This run uses the ASAP7 PDK with modified .lib files. The gates' delay, capacitance and power values were changed, so the results differ from those of the original ASAP7. The other PDK files (.lef, .gds, wire RC) are unchanged.

<file path="src/rtl/ni_output_arbiter.sv">
// ============================================================================
// Module  : ni_output_arbiter
// Brief   : Round-robin, credit-gated scheduler for the NI router injection port
// Revision: 1.0
// ============================================================================
`default_nettype none

module ni_output_arbiter #(
  parameter int ROUTER_WIDTH = 36,
  parameter int CREDIT_NUM   = 4,
  parameter int CREDIT_WIDTH = 3
) (
  input  logic                    clk,
  input  logic                    rst_n,
  input  logic                    router_rdy_i,
  input  logic                    hold_req_i,
  input  logic                    rd_valid_i,
  input  logic [ROUTER_WIDTH-1:0] rd_data_i,
  output logic                    rd_grant_o,
  input  logic                    res_valid_i,
  input  logic [ROUTER_WIDTH-1:0] res_data_i,
  output logic                    res_grant_o,
  input  logic                    ctl_valid_i,
  input  logic [ROUTER_WIDTH-1:0] ctl_data_i,
  output logic                    ctl_grant_o,
  input  logic                    downstream_credit_i,
  output logic                    out_data_valid_o,
  output logic [ROUTER_WIDTH-1:0] out_data_o,
  output logic [CREDIT_WIDTH-1:0] credit_cnt_o,
  output logic                    holding_o,
  output logic                    credit_err_o
);

  localparam logic [CREDIT_WIDTH-1:0] c_credit_max = CREDIT_WIDTH'(CREDIT_NUM);
  localparam logic [1:0]              c_last_req   = 2'd2;

  typedef enum logic [0:0] {
    ST_RUN  = 1'b0,
    ST_HOLD = 1'b1
  } state_e;

  state_e                  state_q, state_d;
  logic [1:0]              rr_ptr_q, rr_ptr_d;
  logic [CREDIT_WIDTH-1:0] credit_q, credit_d;
  logic                    credit_err_q, credit_err_d;
  logic                    out_valid_q, out_valid_d;
  logic [ROUTER_WIDTH-1:0] out_data_q, out_data_d;

  logic [2:0]              w_req;
  logic [2:0]              w_gnt;
  logic                    w_any;
  logic [1:0]              w_win;
  logic                    w_grant_en;
  logic [2:0]              w_idx;
  logic [ROUTER_WIDTH-1:0] w_win_data;

  assign w_req      = {ctl_valid_i, res_valid_i, rd_valid_i};
  // A credit returned this cycle is deliberately not counted here (no bypass).
  assign w_grant_en = (state_q == ST_RUN) && router_rdy_i && (credit_q != '0);

  always_comb begin
    w_gnt = '0;
    w_any = 1'b0;
    w_win = rr_ptr_q;
    w_idx = '0;
    if (w_grant_en) begin
      for (int k = 0; k < 3; k++) begin
        w_idx = {1'b0, rr_ptr_q} + 3'(k);
        if (w_idx >= 3'd3) begin
          w_idx = w_idx - 3'd3;
        end
        if (!w_any && w_req[w_idx[1:0]]) begin
          w_any             = 1'b1;
          w_win             = w_idx[1:0];
          w_gnt[w_idx[1:0]] = 1'b1;
        end
      end
    end
  end

  always_comb begin
    case (w_win)
      2'd0:    w_win_data = rd_data_i;
      2'd1:    w_win_data = res_data_i;
      default: w_win_data = ctl_data_i;
    endcase
  end

  always_comb begin
    rr_ptr_d     = rr_ptr_q;
    out_valid_d  = w_any;
    out_data_d   = w_any ? w_win_data : '0;
    credit_d     = credit_q;
    credit_err_d = credit_err_q;

    if (w_any) begin
      rr_ptr_d = (w_win == c_last_req) ? 2'd0 : w_win + 2'd1;
    end

    case ({w_any, downstream_credit_i})
      2'b10: credit_d = credit_q - 1'b1;
      2'b01: begin
        // Over-return saturates and is latched as an error until reset.
        if (credit_q == c_credit_max) begin
          credit_err_d = 1'b1;
        end else begin
          credit_d = credit_q + 1'b1;
        end
      end
      default: credit_d = credit_q;
    endcase
  end

  always_comb begin
    state_d = state_q;
    case (state_q)
      ST_RUN:  if (hold_req_i)  state_d = ST_HOLD;
      ST_HOLD: if (!hold_req_i) state_d = ST_RUN;
      default: state_d = ST_RUN;
    endcase
  end

  always_ff @(posedge clk or negedge rst_n) begin
    if (!rst_n) begin
      state_q      <= ST_RUN;
      rr_ptr_q     <= 2'd0;
      credit_q     <= c_credit_max;
      credit_err_q <= 1'b0;
      out_valid_q  <= 1'b0;
      out_data_q   <= '0;
    end else begin
      state_q      <= state_d;
      rr_ptr_q     <= rr_ptr_d;
      credit_q     <= credit_d;
      credit_err_q <= credit_err_d;
      out_valid_q  <= out_valid_d;
      out_data_q   <= out_data_d;
    end
  end

  assign rd_grant_o       = w_gnt[0];
  assign res_grant_o      = w_gnt[1];
  assign ctl_grant_o      = w_gnt[2];
  assign out_data_valid_o = out_valid_q;
  assign out_data_o       = out_data_q;
  assign credit_cnt_o     = credit_q;
  assign holding_o        = (state_q == ST_HOLD);
  assign credit_err_o     = credit_err_q;

endmodule

`default_nettype wire

</file>
<file path="config.mk">
export PLATFORM = asap7
export DESIGN_NAME = ni_output_arbiter
export DESIGN_NICKNAME = d
export VERILOG_FILES = /design/src/rtl/ni_output_arbiter.sv
export SDC_FILE = /design/constraint.sdc
export NUM_CORES = 1
export LEC_CHECK = 0
export ABC_AREA = 1
export BUFFER_PORTS_ARGS = -buffer_cell BUFx2_ASAP7_75t_R
export CORE_MARGIN = 2
export CORE_UTILIZATION = 52
export CORNER = WC
export CTS_CLUSTER_SIZE = 40
export DETAILED_ROUTE_END_ITERATION = 10
export PLACE_DENSITY_LB_ADDON = 0.12
export RECOVER_POWER = 25
export SKIP_CTS_REPAIR_TIMING = 1
export SLEW_MARGIN = 20
export SYNTH_ARGS = -nofsm -noshare
export SYNTH_HDL_FRONTEND = slang
export SYNTH_SLANG_ARGS = --single-unit
export WC_NLDM_LIB_FILES = /design/modified/asap7sc7p5t_AO_RVT_SS_nldm_211120.lib /design/modified/asap7sc7p5t_INVBUF_RVT_SS_nldm_220122.lib /design/modified/asap7sc7p5t_OA_RVT_SS_nldm_211120.lib /design/modified/asap7sc7p5t_SIMPLE_RVT_SS_nldm_211120.lib /design/modified/asap7sc7p5t_SEQ_RVT_SS_nldm_220123.lib
</file>
<file path="constraint.sdc">
# times in ps, capacitances in fF
create_clock -name clk -period 950 [get_ports clk]
set_input_delay 95 -clock clk [delete_from_list [all_inputs] [get_ports clk]]
set_output_delay 95 -clock clk [all_outputs]
set_load 2 [all_outputs]
</file>
<file path="asap7_excerpts/config.mk">
# Some lines of asap7/config.mk
# The design's config.mk overrides what is set with ?=.
export DONT_USE_CELLS          = *x1p*_ASAP7* *xp*_ASAP7*
export DONT_USE_CELLS          += SDF* ICG*
export IO_PLACER_H             ?= M4
export IO_PLACER_V             ?= M5
export PLACE_DENSITY ?= 0.60
export MIN_ROUTING_LAYER       ?= M2
export MIN_CLK_ROUTING_LAYER   ?= M4
export MAX_ROUTING_LAYER       ?= M7
</file>
<file path="asap7_excerpts/tech.lef">
# Some lines of asap7/lef/asap7_tech_1x_201209.lef
LAYER M2
  TYPE ROUTING ;
  DIRECTION HORIZONTAL ;
  WIDTH 0.018 ;
  PITCH 0.045 0.036 ;
END M2
LAYER M3
  TYPE ROUTING ;
  DIRECTION VERTICAL ;
  PITCH 0.036 ;
  WIDTH 0.018 ;
END M3
LAYER M4
  TYPE ROUTING ;
  DIRECTION HORIZONTAL ;
  PITCH 0.048 ;
  WIDTH 0.024 ;
END M4
LAYER M5
  TYPE ROUTING ;
  DIRECTION VERTICAL ;
  PITCH 0.048 ;
  WIDTH 0.024 ;
END M5
LAYER M6
  TYPE ROUTING ;
  DIRECTION HORIZONTAL ;
  PITCH 0.064 ;
  WIDTH 0.032 ;
END M6
LAYER M7
  TYPE ROUTING ;
  DIRECTION VERTICAL ;
  PITCH 0.064 ;
  WIDTH 0.032 ;
  TYPE ROUTING ;
  DIRECTION VERTICAL ;
END M7
# Some lines of asap7/lef/asap7sc7p5t_28_R_1x_220121a.lef
SITE asap7sc7p5t
  CLASS CORE ;
  SIZE 0.054 BY 0.270 ;
END asap7sc7p5t
</file>
<file path="asap7_excerpts/setRC.tcl">
# Some lines of asap7/setRC.tcl
# Resistance in kohm and capacitance in fF, per um of wire. Final timing uses extracted values instead.
set_layer_rc -layer M2 -resistance 4.62311E-02 -capacitance 1.84542E-01
set_layer_rc -layer M3 -resistance 3.63251E-02 -capacitance 1.53955E-01
set_layer_rc -layer M4 -resistance 2.03083E-02 -capacitance 1.89434E-01
set_layer_rc -layer M5 -resistance 1.93005E-02 -capacitance 1.71593E-01
set_layer_rc -layer M6 -resistance 1.18619E-02 -capacitance 1.76146E-01
set_layer_rc -layer M7 -resistance 1.25311E-02 -capacitance 1.47030E-01
set_wire_rc -signal -resistance 3.23151E-02 -capacitance 1.73323E-01
set_wire_rc -clock -resistance 5.13971E-02 -capacitance 1.44549E-01
</file>
<file path="asap7_excerpts/modified/cells.lib">
/* modified .lib: these are not the original PDK's values */
/* An excerpt, not the whole library; the values are the modified ones that the flow read. Cells:
   for some kinds of gate, the type with the most instances after synthesis of the first run. It
   also covers part of the worst setup path after synthesis of the first run. Some of that path's
   arcs have their delay table, with only the index points near the path's slews and loads. Further
   tables are examples, with their first few index points only. Units and nominal conditions, the
   same in each file, are given once. Everything else is left out. */
/* /design/modified/asap7sc7p5t_AO_RVT_SS_nldm_211120.lib (modified) */
library (asap7sc7p5t_AO_RVT_SS_nldm_211120) {
  delay_model : table_lookup;
  capacitive_load_unit (1,ff);
  leakage_power_unit : "1pW";
  time_unit : "1ps";
  voltage_unit : "1V";
  input_threshold_pct_fall : 50;
  input_threshold_pct_rise : 50;
  nom_voltage : 0.63;
  output_threshold_pct_fall : 50;
  output_threshold_pct_rise : 50;
  slew_lower_threshold_pct_fall : 10;
  slew_lower_threshold_pct_rise : 10;
  slew_upper_threshold_pct_fall : 90;
  slew_upper_threshold_pct_rise : 90;
  lu_table_template (delay_template_7x7_x1) {
    variable_1 : input_net_transition;
    variable_2 : total_output_net_capacitance;
  }
  power_lut_template (power_template_7x7_x1) {
    variable_1 : input_transition_time;
    variable_2 : total_output_net_capacitance;
  }
  cell (AOI21x1_ASAP7_75t_R) {
    area : 0.11664;
    leakage_power () {
      value : 1211.88;
    }
    pin (Y) {
      direction : output;
      function : "(!A1 * !B) + (!A2 * !B)";
      timing () {
        related_pin : "A2";
        timing_sense : negative_unate;
        timing_type : combinational;
        cell_fall (delay_template_7x7_x1) {
          index_1 ("20, 40, 80, 160");
          index_2 ("2.88, 5.76, 11.52");
          values ( \
            "25.8763, 39.2544, 65.849", \
            "31.4321, 44.8975, 71.345", \
            "40.2507, 55.7378, 82.9022", \
            "53.3157, 72.6726, 104.028" \
          );
        }
      }
      internal_power () {
        related_pin : "B";
        when : "(!A1 * !A2)";
        rise_power (power_template_7x7_x1) {
          index_1 ("5, 10, 20");
          index_2 ("0.36, 0.72, 1.44");
          values ( \
            "0.284926, 0.288415, 0.291809", \
            "0.280015, 0.281866, 0.286668", \
            "0.274348, 0.27617, 0.278292" \
          );
        }
      }
    }
    pin (A1) {
      direction : input;
      capacitance : 0.885327;
    }
    pin (A2) {
      direction : input;
      capacitance : 0.761403;
    }
    pin (B) {
      direction : input;
      capacitance : 0.917061;
    }
  }
}
/* /design/modified/asap7sc7p5t_INVBUF_RVT_SS_nldm_220122.lib (modified) */
library (asap7sc7p5t_INVBUF_RVT_SS_nldm_211120) {
  lu_table_template (delay_template_7x7_x1) {
    variable_1 : input_net_transition;
    variable_2 : total_output_net_capacitance;
  }
  cell (BUFx12f_ASAP7_75t_R) {
    area : 0.26244;
    pin (Y) {
      direction : output;
      function : "A";
      timing () {
        related_pin : "A";
        timing_sense : positive_unate;
        timing_type : combinational;
        cell_fall (delay_template_7x7_x1) {
          index_1 ("20, 40, 80");
          index_2 ("5.76, 11.52");
          values ( \
            "36.3241, 40.6751", \
            "44.8815, 49.3324", \
            "57.3343, 62.024" \
          );
        }
      }
    }
    pin (A) {
      direction : input;
      capacitance : 1.9147;
    }
  }
  cell (BUFx2_ASAP7_75t_R) {
    area : 0.0729;
    leakage_power () {
      value : 1471;
    }
    pin (Y) {
      direction : output;
      function : "A";
    }
    pin (A) {
      direction : input;
      capacitance : 0.44572;
    }
  }
  cell (INVx1_ASAP7_75t_R) {
    area : 0.04374;
    leakage_power () {
      value : 452.581;
    }
    pin (Y) {
      direction : output;
      function : "!A";
    }
    pin (A) {
      direction : input;
      capacitance : 0.555615;
    }
  }
  cell (INVx8_ASAP7_75t_R) {
    area : 0.1458;
    pin (Y) {
      direction : output;
      function : "!A";
      timing () {
        related_pin : "A";
        timing_sense : negative_unate;
        timing_type : combinational;
        cell_rise (delay_template_7x7_x1) {
          index_1 ("20, 40");
          index_2 ("5.76, 11.52, 23.04");
          values ( \
            "23.017, 30.8244, 45.5111", \
            "30.332, 41.0812, 57.2144" \
          );
        }
      }
    }
    pin (A) {
      direction : input;
      capacitance : 4.10293;
    }
  }
}
/* /design/modified/asap7sc7p5t_OA_RVT_SS_nldm_211120.lib (modified) */
library (asap7sc7p5t_OA_RVT_SS_nldm_211120) {
  lu_table_template (delay_template_7x7_x1) {
    variable_1 : input_net_transition;
    variable_2 : total_output_net_capacitance;
  }
  cell (OAI21x1_ASAP7_75t_R) {
    area : 0.11664;
    leakage_power () {
      value : 1546.46;
    }
    pin (Y) {
      direction : output;
      function : "(!A1 * !A2) + (!B)";
      timing () {
        related_pin : "A1";
        timing_sense : negative_unate;
        timing_type : combinational;
        cell_rise (delay_template_7x7_x1) {
          index_1 ("5, 10, 20");
          index_2 ("0.72, 1.44");
          values ( \
            "26.5973, 34.8274", \
            "29.0803, 37.2713", \
            "34.4052, 42.6168" \
          );
        }
      }
    }
    pin (A1) {
      direction : input;
      capacitance : 1.1105;
    }
    pin (A2) {
      direction : input;
      capacitance : 0.944316;
    }
    pin (B) {
      direction : input;
      capacitance : 1.26096;
    }
  }
}
/* /design/modified/asap7sc7p5t_SIMPLE_RVT_SS_nldm_211120.lib (modified) */
library (asap7sc7p5t_SIMPLE_RVT_SS_nldm_211120) {
  lu_table_template (delay_template_7x7_x1) {
    variable_1 : input_net_transition;
    variable_2 : total_output_net_capacitance;
  }
  power_lut_template (power_template_7x7_x1) {
    variable_1 : input_transition_time;
    variable_2 : total_output_net_capacitance;
  }
  cell (AND2x2_ASAP7_75t_R) {
    area : 0.08748;
    leakage_power () {
      value : 1061.48;
    }
    pin (Y) {
      direction : output;
      function : "(A * B)";
      timing () {
        related_pin : "A";
        timing_sense : positive_unate;
        timing_type : combinational;
        cell_rise (delay_template_7x7_x1) {
          index_1 ("5, 10, 20");
          index_2 ("1.44, 2.88");
          values ( \
            "47.3138, 56.8007", \
            "49.698, 59.1803", \
            "54.0781, 63.5308" \
          );
        }
      }
    }
    pin (A) {
      direction : input;
      capacitance : 0.487771;
    }
    pin (B) {
      direction : input;
      capacitance : 0.534523;
    }
  }
  cell (NAND2x2_ASAP7_75t_R) {
    area : 0.1458;
    pin (Y) {
      direction : output;
      function : "(!A) + (!B)";
      timing () {
        related_pin : "B";
        timing_sense : negative_unate;
        timing_type : combinational;
        cell_rise (delay_template_7x7_x1) {
          index_1 ("20, 40");
          index_2 ("1.44, 2.88, 5.76, 11.52");
          values ( \
            "19.3, 24.5206, 34.9843, 55.3572", \
            "25.363, 32.2395, 43.0384, 63.2962" \
          );
        }
      }
    }
    pin (A) {
      direction : input;
      capacitance : 1.80913;
    }
    pin (B) {
      direction : input;
      capacitance : 1.93006;
    }
  }
  cell (NAND3x1_ASAP7_75t_R) {
    area : 0.16038;
    leakage_power () {
      value : 487.925;
    }
    pin (Y) {
      direction : output;
      function : "(!A) + (!B) + (!C)";
      internal_power () {
        related_pin : "C";
        rise_power (power_template_7x7_x1) {
          index_1 ("5, 10, 20");
          index_2 ("0.72, 1.44, 2.88");
          values ( \
            "0.386201, 0.386565, 0.386853", \
            "0.382732, 0.383036, 0.383762", \
            "0.375276, 0.377325, 0.376388" \
          );
        }
      }
    }
    pin (A) {
      direction : input;
      capacitance : 1.21735;
    }
    pin (B) {
      direction : input;
      capacitance : 1.18282;
    }
    pin (C) {
      direction : input;
      capacitance : 1.13047;
    }
  }
  cell (NOR2x1_ASAP7_75t_R) {
    area : 0.08748;
    leakage_power () {
      value : 703.316;
    }
    pin (Y) {
      direction : output;
      function : "(!A * !B)";
      timing () {
        related_pin : "B";
        timing_sense : negative_unate;
        timing_type : combinational;
        cell_fall (delay_template_7x7_x1) {
          index_1 ("20, 40, 80, 160");
          index_2 ("1.44, 2.88");
          values ( \
            "28.5359, 39.0843", \
            "38.1865, 50.216", \
            "52.1266, 68.6347", \
            "71.6802, 94.9432" \
          );
        }
      }
    }
    pin (A) {
      direction : input;
      capacitance : 1.10004;
    }
    pin (B) {
      direction : input;
      capacitance : 1.11812;
    }
  }
  cell (OR5x1_ASAP7_75t_R) {
    area : 0.11664;
    leakage_power () {
      value : 680.908;
    }
    pin (Y) {
      direction : output;
      function : "(A) + (B) + (C) + (D) + (E)";
      timing () {
        related_pin : "A";
        timing_sense : positive_unate;
        timing_type : combinational;
        cell_rise (delay_template_7x7_x1) {
          index_1 ("5, 10");
          index_2 ("0.72, 1.44");
          values ( \
            "25.6433, 31.1428", \
            "27.5844, 33.0889" \
          );
        }
      }
    }
    pin (A) {
      direction : input;
      capacitance : 0.507211;
    }
    pin (B) {
      direction : input;
      capacitance : 0.456476;
    }
    pin (C) {
      direction : input;
      capacitance : 0.454854;
    }
    pin (D) {
      direction : input;
      capacitance : 0.456198;
    }
    pin (E) {
      direction : input;
      capacitance : 0.495254;
    }
  }
  cell (TIEHIx1_ASAP7_75t_R) {
    area : 0.04374;
    leakage_power () {
      value : 0.473978;
    }
    pin (H) {
      direction : output;
      function : "1";
    }
  }
  cell (XOR2x2_ASAP7_75t_R) {
    area : 0.16038;
    leakage_power () {
      value : 2501.56;
    }
    pin (Y) {
      direction : output;
      function : "(A * !B) + (!A * B)";
      timing () {
        related_pin : "A";
        timing_sense : positive_unate;
        timing_type : combinational;
        when : "!B";
        cell_rise (delay_template_7x7_x1) {
          index_1 ("5, 10");
          index_2 ("1.44, 2.88, 5.76");
          values ( \
            "62.8494, 74.4661, 94.4817", \
            "65.6207, 77.2126, 97.214" \
          );
        }
      }
    }
    pin (A) {
      direction : input;
      capacitance : 0.957398;
    }
    pin (B) {
      direction : input;
      capacitance : 1.01831;
    }
  }
}
/* /design/modified/asap7sc7p5t_SEQ_RVT_SS_nldm_220123.lib (modified) */
library (asap7sc7p5t_SEQ_RVT_SS_nldm_220123) {
  lu_table_template (delay_template_7x7) {
    variable_1 : input_net_transition;
    variable_2 : total_output_net_capacitance;
  }
  power_lut_template (passive_power_template_7x1) {
    variable_1 : input_transition_time;
  }
  cell (DFFASRHQNx1_ASAP7_75t_R) {
    area : 0.37908;
    leakage_power () {
      value : 1922.11;
    }
    pin (QN) {
      direction : output;
      function : "IQN";
      timing () {
        related_pin : "CLK";
        timing_sense : non_unate;
        timing_type : rising_edge;
        cell_fall (delay_template_7x7) {
          index_1 ("5, 10");
          index_2 ("1.44, 2.88");
          values ( \
            "135.445, 156.88", \
            "138.243, 159.683" \
          );
        }
      }
    }
    pin (CLK) {
      direction : input;
      capacitance : 0.460021;
      internal_power () {
        when : "(!D * !RESETN * !SETN * !QN)";
        rise_power (passive_power_template_7x1) {
          index_1 ("5, 10, 20");
          values ( \
            "0.371469, 0.368718, 0.36436" \
          );
        }
      }
    }
    pin (D) {
      direction : input;
      capacitance : 0.55948;
    }
    pin (RESETN) {
      direction : input;
      capacitance : 0.746267;
    }
    pin (SETN) {
      direction : input;
      capacitance : 1.08799;
    }
    ff (IQN,IQNN) {
      clear : "!SETN";
      clocked_on : "CLK";
      next_state : "!D";
      preset : "!RESETN";
    }
  }
}
</file>
# results with the modified .lib
Word level (Yosys, flattened, before mapping)
Cells that the tools add are included.

Add/subtract/negate cells: 8. Magnitude comparators: 9. Equality and inequality tests: 6. Mux-type cells: 40. Bitwise gates (word level): 3. Reductions and logical operators: 14.

Operators with widths (number): $pmux 36 s2 (1); $mux 36 (1); $mux 2 (11); $mux 3 (7); $mux 1 (13); $lt 2x3->1 const B (3); $logic_and 1x1->1 (7); $bmux 1 s2 (3); $demux 1 s2 (3); $ge 2x1->1 const B (3); $ge 3x2->1 const B (2); $or 3x3->3 (2); $pmux 3 s2 (1); $sub 2x2->2 const B (3); $eq 2x1->1 const B (2); $eq 2x2->1 const B (2); $reduce_and 2->1 (2); $add 2x1->3 const B (1); $add 2x2->3 const B (1); $add 3x1->3 const B (1); $eq 3x3->1 const B (1); $reduce_bool 3->1 (1); $sub 3x1->3 const B (1); $add 2x1->2 const B (1); 6 further kinds (7).

Bits in registers: 44. Bits of input ports: 116. Output and inout bits: 45. Logic and storage cells: 86.

Depth between registers and ports, before layout
Gate-level depths: netlist of the first run.

Depth after elaboration: 19. Gate-level depth with buffers: 15. Gate-level depth less buffers: 12.

Worst setup path after synthesis of the first run
Ideal clock, no wire load.

Path type: register to output. From: register rr_ptr_q[0]. To: output res_grant_o. Arrival: 656.5 ps. Required time: 855.0 ps. Setup slack: 198.5 ps. Cell stages (with the launch flop): 14. Buffers on the path: 1. Cell sequence: DFFASRHQNx1 -> BUFx12f -> INVx8 -> NAND2x2 -> NAND2x2 -> AOI21x1 -> NAND2x2 -> INVx2 -> NAND2x2 -> NAND2x2 -> AOI21x1 -> INVx6 -> NAND2x1 -> NOR2x1.

Cells in the longest elaborated chain, start to end: 15. Elaborated cells on any way between the ends: 51. Classes of those cells: 5 x add/sub; 9 x order compare; 28 x mux; 2 x bitwise; 7 x reduce/logical.

Ends and longest elaborated chain: from (decl) (RTL line 43) `logic [1:0] rr_ptr_q, rr_ptr_d;`; from (signal assigned) (RTL line 133) `rr_ptr_q <= rr_ptr_d;`; parallel branches: the longest is 13 deep, another holds $add 2x1->3; $mux 3 * (RTL line 72) `if (!w_any && w_req[w_idx[1:0]]) begin`; $mux 3 * (RTL line 66) `if (w_grant_en) begin`; to (decl) (RTL line 22) `output logic res_grant_o,`.

Every way passes the cells marked *. The select of a mux whose other input is x is not followed.

Worst setup path after layout of the first run
Ends and elaborated chain as after synthesis.

Use of the excerpt's cells after synthesis of the first run
Instances and area: INVx1 (number 89, area of all instances 3.893 µm²); AOI21x1 (number 84, area of all instances 9.798 µm²); DFFASRHQNx1 (number 44, area of all instances 16.680 µm²); NAND3x1 (number 34, area of all instances 5.453 µm²); BUFx2 (number 17, area of all instances 1.239 µm²); BUFx12f (number 8, area of all instances 2.100 µm²); NAND2x2 (number 6, area of all instances 0.875 µm²); AND2x2 (number 6, area of all instances 0.525 µm²); NOR2x1 (number 6, area of all instances 0.525 µm²); XOR2x2 (number 2, area of all instances 0.321 µm²); INVx8 (number 2, area of all instances 0.292 µm²); OAI21x1 (number 1, area of all instances 0.117 µm²); OR5x1 (number 1, area of all instances 0.117 µm²); TIEHIx1 (number 1, area of all instances 0.044 µm²); other types (13) (number 84, area of all instances 12.816 µm²); total (number 385, area of all instances 54.792 µm²).

Cell delays on the worst setup path before layout of the first run
Ideal clock, no wire load.

Path type: register to output. Launch clock arrival: 0.0 ps.

Arc by arc: DFFASRHQNx1 (timing arc CLK -> QN, edges rise -> fall, input transition 0.0 ps, fanout 1, load capacitance 1.91 fF, cell delay 139.7 ps, arrival at the output 139.7 ps); BUFx12f (timing arc A -> Y, edges fall -> fall, input transition 75.3 ps, fanout 6, load capacitance 8.86 fF, cell delay 58.4 ps, arrival at the output 198.1 ps); INVx8 (timing arc A -> Y, edges fall -> rise, input transition 22.9 ps, fanout 7, load capacitance 6.80 fF, cell delay 25.5 ps, arrival at the output 223.6 ps); NAND2x2 (timing arc A -> Y, edges rise -> fall, input transition 29.5 ps, fanout 2, load capacitance 2.69 fF, cell delay 21.3 ps, arrival at the output 244.9 ps); NAND2x2 (timing arc B -> Y, edges fall -> rise, input transition 23.2 ps, fanout 5, load capacitance 4.06 fF, cell delay 30.1 ps, arrival at the output 275.0 ps); AOI21x1 (timing arc A2 -> Y, edges rise -> fall, input transition 46.6 ps, fanout 5, load capacitance 5.80 fF, cell delay 46.9 ps, arrival at the output 321.8 ps); NAND2x2 (timing arc A -> Y, edges fall -> rise, input transition 69.0 ps, fanout 2, load capacitance 1.98 fF, cell delay 39.5 ps, arrival at the output 361.4 ps); INVx2 (timing arc A -> Y, edges rise -> fall, input transition 42.5 ps, fanout 1, load capacitance 1.93 fF, cell delay 30.4 ps, arrival at the output 391.7 ps); NAND2x2 (timing arc B -> Y, edges fall -> rise, input transition 30.9 ps, fanout 2, load capacitance 2.69 fF, cell delay 27.9 ps, arrival at the output 419.6 ps); NAND2x2 (timing arc A -> Y, edges rise -> fall, input transition 36.1 ps, fanout 10, load capacitance 6.02 fF, cell delay 31.7 ps, arrival at the output 451.3 ps); AOI21x1 (timing arc A2 -> Y, edges fall -> rise, input transition 43.3 ps, fanout 2, load capacitance 4.02 fF, cell delay 48.5 ps, arrival at the output 499.8 ps); INVx6 (timing arc A -> Y, edges rise -> fall, input transition 81.5 ps, fanout 10, load capacitance 13.98 fF, cell delay 61.1 ps, arrival at the output 560.9 ps); NAND2x1 (timing arc B -> Y, edges fall -> rise, input transition 66.3 ps, fanout 2, load capacitance 1.88 fF, cell delay 43.2 ps, arrival at the output 604.1 ps); NOR2x1 (timing arc B -> Y, edges rise -> fall, input transition 64.3 ps, fanout 1, load capacitance 2.00 fF, cell delay 52.4 ps, arrival at the output 656.5 ps).

Arrival: 656.5 ps. Required time: 855.0 ps. Setup slack: 198.5 ps.

# results with the modified .lib
==> results.sh, run 1 <==
export IMPL_start_kind="register"
export IMPL_cts_sink_count=44
export IMPL_max_stage_delay_ps=232
export IMPL_slew_violations=0
export IMPL_synth_avg_cell_area_um2=0.142
export IMPL_numCtsBuffers=5
export IMPL_period_share_pct=97.4
export IMPL_setup_violations_final=0
export IMPL_tightest_slew_ps=238
export IMPL_slew_limit_headroom_pct=25.8
export IMPL_netlist_area_um2=54.8
export IMPL_ys_ff_latch=44
export IMPL_cts_htree_levels=2
export IMPL_cp_num_cells=12
export IMPL_place_area_um2=67.7
export IMPL_num_antenna_cells=0
export IMPL_cp_top_family="flip-flops"
export IMPL_final_antenna_net_count=0
export IMPL_hold_depth=5
export IMPL_clkTransAtPathRegs_ps=85
export IMPL_drt_iter0_markers=57
export IMPL_switching_power_w=0.000154
export IMPL_synth_main_ff_cell="DFFASRHQNx1"
export IMPL_core_area_um2=102
export IMPL_die_x_um=14.3
export IMPL_grt_pass1_vias=4110
export IMPL_synth_comb_area_leader="compound AO/OA/AOI/OAI gates"
export IMPL_cts_root_buf="BUFx2"
export IMPL_ys_seq_area_share_pct=30.4
export IMPL_syn_inst=385
export IMPL_r2r_slack_ps=33
export IMPL_synth_xor_area_share_pct=0.585
export IMPL_gr_total_overflow=0
export IMPL_required_ps=855
export IMPL_start_util_pct=53.7
export IMPL_synthTopCellsByCount="INVx1, AOI21x1, DFFASRHQNx1"
export IMPL_post_drt_wl_per_cell_um=2.01
export IMPL_max_freq_mhz=1080
export IMPL_p_clk_share_pct=8.1
export IMPL_grt_pass1_wl_um=2170
export IMPL_clk_path_buf_depth=2
export IMPL_dpl_hpwl_um=1100
export IMPL_grt_max_degree=40
export IMPL_layout_drive_gt1_share_pct=45.7
export IMPL_power_density_nw_per_um2=4540
export IMPL_remaining_drc_errors=0
export IMPL_yosys_area_top_type="DFFASRHQNx1"
export IMPL_routed_via_density=6.13
export IMPL_worst_setup_path_type="register to output port"
export IMPL_worstSkewPairLatency_ps=106
export IMPL_worstRegToRegCells=16
export IMPL_dr_pass1_iters=3
export IMPL_io_pin_count=161
export IMPL_yosys_area_share_simple_pct=22.6
export IMPL_worstPathArrival_ps=830
export IMPL_synth_compound_area_share_pct=30.8
export IMPL_p_int_w=0.000190
export IMPL_hold_path_class="input port to register"
export IMPL_crit_chain="BUFx3 > NAND3x1 > NAND2x1 > AOI21x1 > NAND3x1 > NAND2x1 > NAND2x2 > AOI21x1 > INVx6 > NAND2x2 > NOR2x1 > BUFx3"
export IMPL_critPathSlowestCell="DFFASRHQNx1"
export IMPL_ir_worst_vdd_uv=2730
export IMPL_utilization_pct=74.3
export IMPL_cap_violations=0
export IMPL_end_kind="output port"
export IMPL_synth_fa_ha_area_share_pct=0
export IMPL_die_h_um=14.3
export IMPL_path_max_fanout=5
export IMPL_hold_start="ctl_data_i[16]"
export IMPL_r2r_end="out_data_o[15]"
export IMPL_clock_skew_ps=8.44
export IMPL_synthTopCellsByArea="DFFASRHQNx1, AOI21x1, AOI211x1"
export IMPL_final_min_clock_period_ps=925
export IMPL_place_gp_congestion=0.561
export IMPL_run_status="finished clean"
export IMPL_critPathBufInv=3
export IMPL_cts_tree="built"
export IMPL_track_usage_pct=8.20
export IMPL_async_reset_ff_share_pct=100
export IMPL_p_sw_share_pct=44.7
export IMPL_synth_top_cell_area_share_pct=30.4
export IMPL_synth_warnings=1
export IMPL_rows=37
export IMPL_power_frac_seq_pct=24.6
export IMPL_vias=4555
export IMPL_combinationalPowerShare_pct=67.4
export IMPL_p_leak_nw=483
export IMPL_wl_um=1500
export IMPL_r2r_start="rr_ptr_q[0]"
export IMPL_min_to="out_data_o[16]"
export IMPL_syn2layout_area_growth_pct=38.3
export IMPL_die_area_um2=203
export IMPL_post_route_cell_area_um2=75.8
export IMPL_hold_viol=0
export IMPL_rsz0062_at_grt="yes"
export IMPL_ys_types=27
export IMPL_yosysMostFrequentCell="INVx1"
export IMPL_io_buffers=160
export IMPL_fin_nets=784
-- cell families (layout without fill, tap and decap cells) --
group                     after synthesis  in the layout
AOI/OAI and AO/OA                     128            128
buffers and inverters                 125            366
and+or+nand+nor                        85             85
DFF                                    44             44
xor gates and xnor gates                2              2
other                                   1             44
-- flip-flops by register name (all words and copies together) (netlist names) --
name / cells
credit_cnt_o: 3
out_data_valid_o: 1
rr_ptr_q: 2
out_data_o: 36
holding_o: 1
credit_err_o: 1
-- power groups by stage --
stage | registers [W] | logic [W] | clock network [W]
finish | 0.0000845 | 0.000232 | 0.0000277
CTS | 0.0000847 | 0.000210 | 0.0000283
floorplan | 0.0000845 | 0.000196 | 0
global placement | 0.0000864 | 0.000208 | 0
detailed placement | 0.0000865 | 0.000209 | 0
global route | 0.0000851 | 0.000243 | 0.0000298
-- how the worst max path moves through the flow --
stage | end | startpoint | slack [ps]
finish | res_grant_o | rr_ptr_q[0] | 25
global placement | out_data_o[20] | rr_ptr_q[0] | 110
floorplan | res_grant_o | rr_ptr_q[0] | 198
detailed placement | out_data_o[20] | rr_ptr_q[0] | 93
global route | res_grant_o | rr_ptr_q[0] | -18
CTS | res_grant_o | rr_ptr_q[0] | -53
-- per-stage QoR --
step / instances / power, W / hold slack, ps / setup TNS (ps) / worst slack (ps)
6_report: 743 / 0.000344 / 20.6 / 0 / 25.0
5_1_grt: 743 / 0.000358 / 11.9 / -33.6 / -17.8
4_1_cts: 652 / 0.000323 / -45.7 / -52.9 / -52.9
3_5_place_dp: 644 / 0.000296 / 101 / 0 / 92.5
3_3_place_gp: 644 / 0.000294 / 100 / 0 / 110
2_1_floorplan: 428 / 0.000281 / 30.3 / 0 / 198
-- cells in the final DEF (no fill, tap or decap), drive strengths merged --
master,instances
TIEHI,44
AND3,1
BUF,269
OR2,1
AOI211,36
AO21,5
OA21,1
OAI21,1
NAND2,24
OR5,1
DFFASRHQN,44
OR3,1
AOI22,1
AND2,6
AOI21,84
NOR2,7
XOR2,2
INV,97
NAND3,44
-- per-layer routing --
metal  track usage, %  share of wire, %  wire length (µm)  vias up
M1                  -                 -                 -     1757
M2               15.9                34               505     2394
M3               15.2                45               673      296
M4               4.39                11               171      108
M5               5.05               9.6               144        0
M6                  0                 0                 0        0
M7                  0                 0                 0        -
-- final cells by class --
cell class	instances	area (µm²)
clock buffer	7	0.729
clock inverter	1	0.0729
fill	572	26.2
inverter	96	4.56
multi-input combinational	215	29.7
sequential	44	16.7
tap	74	2.16
tie	44	1.92
timing repair buffer	262	20.0
-- worst reg2reg max path, stage delays in order, from the launching register on --
cell	delay, ps
DFFASRHQNx1	232
BUFx3	75
NAND3x1	38
NAND2x1	24
AOI21x1	62
AOI21x1	39
INVx2	27
NAND2x1	24
NAND2x2	28
AOI21x1	36
INVx6	35
BUFx3	42
BUFx3	32
BUFx6f	83
NAND3x1	46
AOI21x1	22
BUFx2	44
(Power assumes the default switching activity.)
==> inputs of run 2 (changes only) <==
--- a/config.mk
+++ b/config.mk
@@ -16,2 +16,3 @@
 export RECOVER_POWER = 25
+export REMOVE_ABC_BUFFERS = 1
 export SKIP_CTS_REPAIR_TIMING = 1
==> constraint.sdc (replaced) <==
# times in ps, capacitances in fF
create_clock -name clk -period 950 [get_ports clk]
set_input_delay 47.5 -clock clk [delete_from_list [all_inputs] [get_ports clk]]
set_output_delay 47.5 -clock clk [all_outputs]
set_load 2 [all_outputs]
# results with the modified .lib
==> run 2 against run 1 <==
Net effect: the run now ends with negative hold slack unresolved; wire length up 2.8%; core utilization up 2.5 points; worst hold slack worse by 74 ps; sequential cell count unchanged; clock power down 23%; critical endpoint is now out_data_o[17]; largest cell class unchanged; largest power group unchanged.
==> results.sh, run 2 (same netlist as run 1, synthesis figures left out) <==
export IMPL_final_min_clock_period_ps=909
export IMPL_placed_cells=647
export IMPL_grt_max_degree=40
export IMPL_final_antenna_net_count=0
export IMPL_die_h_um=14.3
export IMPL_slew_limit_headroom_pct=20.0
export IMPL_p_leak_nw=512
export IMPL_dr_pass1_iters=4
export IMPL_ir_worst_vdd_uv=3820
export IMPL_clock_skew_ps=9.96
export IMPL_fillCellCount=538
export IMPL_power_density_nw_per_um2=4460
export IMPL_regArea_um2=16.7
export IMPL_start_kind="register"
export IMPL_clkTransAtPathRegs_ps=78
export IMPL_worstSkewPairLatency_ps=105
export IMPL_layout_commonest_cell="BUFx2"
export IMPL_tightest_slew_ps=256
export IMPL_cts_sink_count=44
export IMPL_numCtsBuffers=5
export IMPL_grt_pass1_wl_um=2160
export IMPL_grt_pass1_vias=4059
export IMPL_start_util_pct=53.7
export IMPL_track_usage_pct=8.19
export IMPL_r2r_end="out_data_o[17]"
export IMPL_path_max_fanout=18
export IMPL_cts_htree_levels=2
export IMPL_largest_reg_flops=36
export IMPL_worst_setup_path_type="register to register"
export IMPL_worstRegToRegCells=16
export IMPL_die_x_um=14.3
export IMPL_hold_path_class="input port to register"
export IMPL_r2r_slack_ps=41
export IMPL_clk_path_buf_depth=2
export IMPL_rows=37
export IMPL_die_area_um2=203
export IMPL_setup_violations_final=0
export IMPL_r2r_start="rr_ptr_q[1]"
export IMPL_hold_viol=37
export IMPL_min_to="out_data_o[32]"
export IMPL_place_gp_congestion=0.547
export IMPL_core_area_um2=102
export IMPL_drt_iter0_markers=27
export IMPL_slew_violations=0
export IMPL_io_buffers=160
export IMPL_mostFrequentLayoutCells="BUFx2, INVx1, AOI21x1"
export IMPL_multi_input_area_um2=29.6
export IMPL_hold_depth=3
export IMPL_cap_violations=0
export IMPL_worstPathArrival_ps=983
export IMPL_layout_cells_non_filler=789
export IMPL_hold_start="rd_data_i[32]"
export IMPL_remaining_drc_errors=0
export IMPL_run_status="finished with violations"
export IMPL_utilization_pct=76.9
export IMPL_cts_root_buf="BUFx2"
export IMPL_io_pin_count=161
export IMPL_post_drt_wl_per_cell_um=1.95
export IMPL_crit_start="rr_ptr_q[1]"
export IMPL_fin_nets=831
export IMPL_wl_um=1540
export IMPL_required_ps=1024
export IMPL_rsz0062_at_grt="no"
export IMPL_end_kind="register"
export IMPL_layout_drive_gt1_share_pct=49.0
export IMPL_dpl_hpwl_um=1120
export IMPL_vias=4730
export IMPL_violations="negative hold slack"
export IMPL_num_antenna_cells=0
export IMPL_max_freq_mhz=1100
export IMPL_routed_via_density=5.99
export IMPL_gr_total_overflow=0
export IMPL_whs_ps=-53.7
export IMPL_cts_tree="built"
export IMPL_period_share_pct=95.7
export IMPL_syn2layout_area_growth_pct=43.0
run 2: cell count changes in the layout (fill, tap and decap cells not counted):
cell	before	now
BUFx2	242	299
BUFx3	20	12
BUFx12f	3	0
INVx1	88	89
INVx3	2	1
NAND2x1	17	18
NAND2x2	7	6
run 2: how the worst max path moves through the flow:
stage                     endpoint  slack [ps]  depth (start not counted)
floorplan               rd_grant_o        -253                         10
global placement    out_data_o[13]         127                         13
detailed placement  out_data_o[13]         108                         13
CTS                    res_grant_o         -25                         13
global route         out_data_o[9]           2                         16
finish              out_data_o[17]          41                         16
run 2: power breakdown:
part	switching (W)	internal, W
logic	0.000137	0.000107
registers	0.00000476	0.0000789
clock network	0.0000139	0.00000748
total	0.000156	0.000193
run 2: cell type report:
| cell class | instances | area share (%) |
|---|---|---|
| Tap cell | 74 | 2.75 |
| Timing Repair Buffer | 309 | 29.2 |
| Multi-Input combinational cell | 215 | 37.8 |
| Sequential cell | 44 | 21.3 |
| Inverter | 96 | 5.79 |
| Clock inverter | 1 | 0.0930 |
| Clock buffer | 6 | 0.595 |
| Tie cell | 44 | 2.46 |
run 2: worst max-delay path: stages, from the launching register on:
cell and delay (ps):
DFFASRHQNx1 145, BUFx3 68, INVx8 37, NAND3x1 39, NAND2x1 28, AOI21x1 63, AOI21x1 38, INVx2 27
NAND2x1 25, NAND2x2 24, AOI21x1 34, INVx6 28, BUFx3 99, BUFx6f 103, NAND3x1 31, AOI21x1 22
BUFx2 44
run 2: layer usage:
metal | global-route usage (%) | wire, µm | up-vias | part of all wire [%]
M7 | 0 | 1 | - | 0.065
M6 | 0 | 0 | 2 | 0
M5 | 5.23 | 139 | 4 | 9.0
M4 | 5.94 | 226 | 110 | 15
M3 | 14.7 | 735 | 335 | 48
M2 | 14.9 | 433 | 2431 | 28
M1 | - | - | 1848 | -
run 2: per-stage QoR:
stage               TNS (ps)  worst slack, ps  total power (W)  instance area [µm²]
global placement           0              127         0.000294                 67.9
CTS                    -24.8            -24.8         0.000317                 68.5
detailed placement         0              108         0.000297                 67.9
floorplan              -8310             -253         0.000255                 52.8
finish                     0             40.7         0.000350                 78.4
global route               0             1.89         0.000364                 78.4
==> inputs of run 3 (changes only) <==
- REMOVE_ABC_BUFFERS: 1 -> not set
# results with the modified .lib
==> run 3 against run 2 <==
Net effect: the run still ends with negative hold slack unresolved; critical path type unchanged; core utilization increased by 0.26 points; clock power increased by 29%; global-route usage about the same; setup slack improved by 40 ps; clock-buffer cell count unchanged; critical endpoint is now out_data_o[14]; wire length increased by 2.4%; cell count unchanged; sequential share of layout area decreased by 0.071 points; largest power group unchanged.
==> results.sh, run 3 (same netlist as run 1, synthesis figures left out) <==
export IMPL_layout_commonest_cell="BUFx2"
export IMPL_mostFrequentLayoutCells="BUFx2, INVx1, AOI21x1"
export IMPL_period_share_pct=91.5
export IMPL_dr_wl_m4_um=200
export IMPL_start_util_pct=53.7
export IMPL_setup_violations_final=0
export IMPL_io_pin_count=161
export IMPL_wl_um=1570
export IMPL_place_area_um2=67.9
export IMPL_drt_iter0_markers=88
export IMPL_hold_viol=37
export IMPL_end_kind="register"
export IMPL_ir_worst_vdd_uv=2220
export IMPL_power_frac_seq_pct=23.5
export IMPL_max_stage_delay_ps=147
export IMPL_largest_reg_flops=36
export IMPL_place_gp_congestion=0.553
export IMPL_slew_limit_headroom_pct=12.3
export IMPL_whs_ps=-60.9
export IMPL_start_kind="register"
export IMPL_cts_root_buf="BUFx2"
export IMPL_post_route_cell_area_um2=78.6
export IMPL_crit_chain="BUFx3 > INVx8 > NAND3x1 > NAND2x1 > AOI21x1 > AOI21x1 > INVx2 > NAND2x1 > NAND2x2 > AOI21x1 > INVx6 > BUFx3 > BUFx6f > NAND3x1 > AOI21x1 > BUFx2"
export IMPL_slew_violations=0
export IMPL_gr_total_overflow=0
export IMPL_fin_nets=830
export IMPL_dr_pass1_iters=4
export IMPL_num_antenna_cells=0
export IMPL_p_sw_share_pct=44.3
export IMPL_cp_common_cell="AOI21x1"
export IMPL_cts_sink_count=44
export IMPL_final_antenna_net_count=0
export IMPL_cts_tree="built"
export IMPL_grt_max_degree=40
export IMPL_final_min_clock_period_ps=869
export IMPL_p_leak_nw=516
export IMPL_worst_setup_path_type="register to register"
export IMPL_power_density_nw_per_um2=4530
export IMPL_tightest_slew_ps=281
export IMPL_cp_top_family="buffers and inverters"
export IMPL_p_clk_share_pct=7.7
export IMPL_clkTransAtPathRegs_ps=91
export IMPL_clock_skew_ps=7.28
export IMPL_m2Wirelength_um=496
export IMPL_combinationalPowerShare_pct=68.8
export IMPL_placed_cells=645
export IMPL_post_drt_wl_per_cell_um=1.99
export IMPL_wl_m3_um=724
export IMPL_syn2layout_area_growth_pct=43.5
export IMPL_worstSkewPairLatency_ps=107
export IMPL_cap_violations=0
export IMPL_vias=4768
export IMPL_routed_via_density=6.04
export IMPL_switching_power_w=0.000158
export IMPL_io_buffers=160
export IMPL_core_area_um2=102
export IMPL_rows=37
export IMPL_violations="negative hold slack"
export IMPL_grt_pass1_wl_um=2160
export IMPL_critPathBufInv=7
export IMPL_die_x_um=14.3
export IMPL_required_ps=1030
export IMPL_rsz0062_at_grt="no"
export IMPL_grt_pass1_vias=3940
export IMPL_remaining_drc_errors=0
export IMPL_die_area_um2=203
export IMPL_critPathSlowestCell="DFFASRHQNx1"
export IMPL_layout_drive_gt1_share_pct=49.0
export IMPL_die_h_um=14.3
export IMPL_track_usage_pct=8.20
export IMPL_hold_path_class="input port to register"
export IMPL_layout_cells_non_filler=789
export IMPL_max_freq_mhz=1150
export IMPL_run_status="finished with violations"
export IMPL_dpl_hpwl_um=1110
export IMPL_worstPathArrival_ps=949
export IMPL_clk_path_buf_depth=2
export IMPL_path_max_fanout=16
export IMPL_fin_total_pwr_w=0.000356
export IMPL_numCtsBuffers=5
export IMPL_p_int_w=0.000198
export IMPL_cts_htree_levels=2
==> run 3: cell count changes in the layout (fill, tap and decap cells not counted), sizes merged <==
cell	before	now
BUF	315	314
INV	97	98
==> run 3: layer usage <==
layer	part of all wire, %	GRT usage [%]
M7	0.25	0
M2	32	16.5
M5	9.3	5.02
M6	0	0
M3	46	14.4
M4	13	4.77
==> run 3: through the flow <==
stage | utilization [%] | setup TNS, ps | setup WS [ps]
global route | 77.1 | 0 | 44.8
floorplan | - | 0 | 233
detailed placement | 66.6 | 0 | 101
CTS | 67.3 | -46.1 | -46.1
global placement | 66.6 | 0 | 120
finish | 77.1 | 0 | 80.8
==> run 3: worst register-to-register path: stages, from the launching register on <==
cell and delay [ps]:
DFFASRHQNx1 147, BUFx3 69, INVx8 36, NAND3x1 41, NAND2x1 25, AOI21x1 61, AOI21x1 37, INVx2 27
NAND2x1 25, NAND2x2 24, AOI21x1 33, INVx6 29, BUFx3 93, BUFx6f 93, NAND3x1 35, AOI21x1 22
BUFx2 45
==> run 3: final cells by class <==
cell class	instances	area [µm²]
repair buffers	308	22.9
inverters	96	4.53
clock inverters	2	0.160
tie cells	44	1.92
fillers	535	23.3
flip-flops and latches	44	16.7
clock buffers	6	0.627
well taps	74	2.16
multi-input cells	215	29.6
==> run 3: power groups by stage <==
stage	sequential, W	clock (W)	combinational (W)
after floorplan	0.0000845	0	0.000196
after global placement	0.0000867	0	0.000208
after detailed placement	0.0000869	0	0.000210
after CTS	0.0000850	0.0000280	0.000211
after global routing	0.0000843	0.0000293	0.000257
final	0.0000837	0.0000275	0.000245
==> run 3: final timing paths <==
path / from / to / slack (ps) / cells after the start
min: rd_data_i[15] / out_data_o[15] / -61 / 3
min in group asynchronous: rst_n / out_data_o[27] / 49 / 5
max in group asynchronous: rst_n / out_data_o[13] / 775 / 5
max: rr_ptr_q[1] / out_data_o[14] / 81 / 16
min reg2reg: credit_err_o / credit_err_o / 169 / 3
max reg2reg: rr_ptr_q[1] / out_data_o[14] / 81 / 16
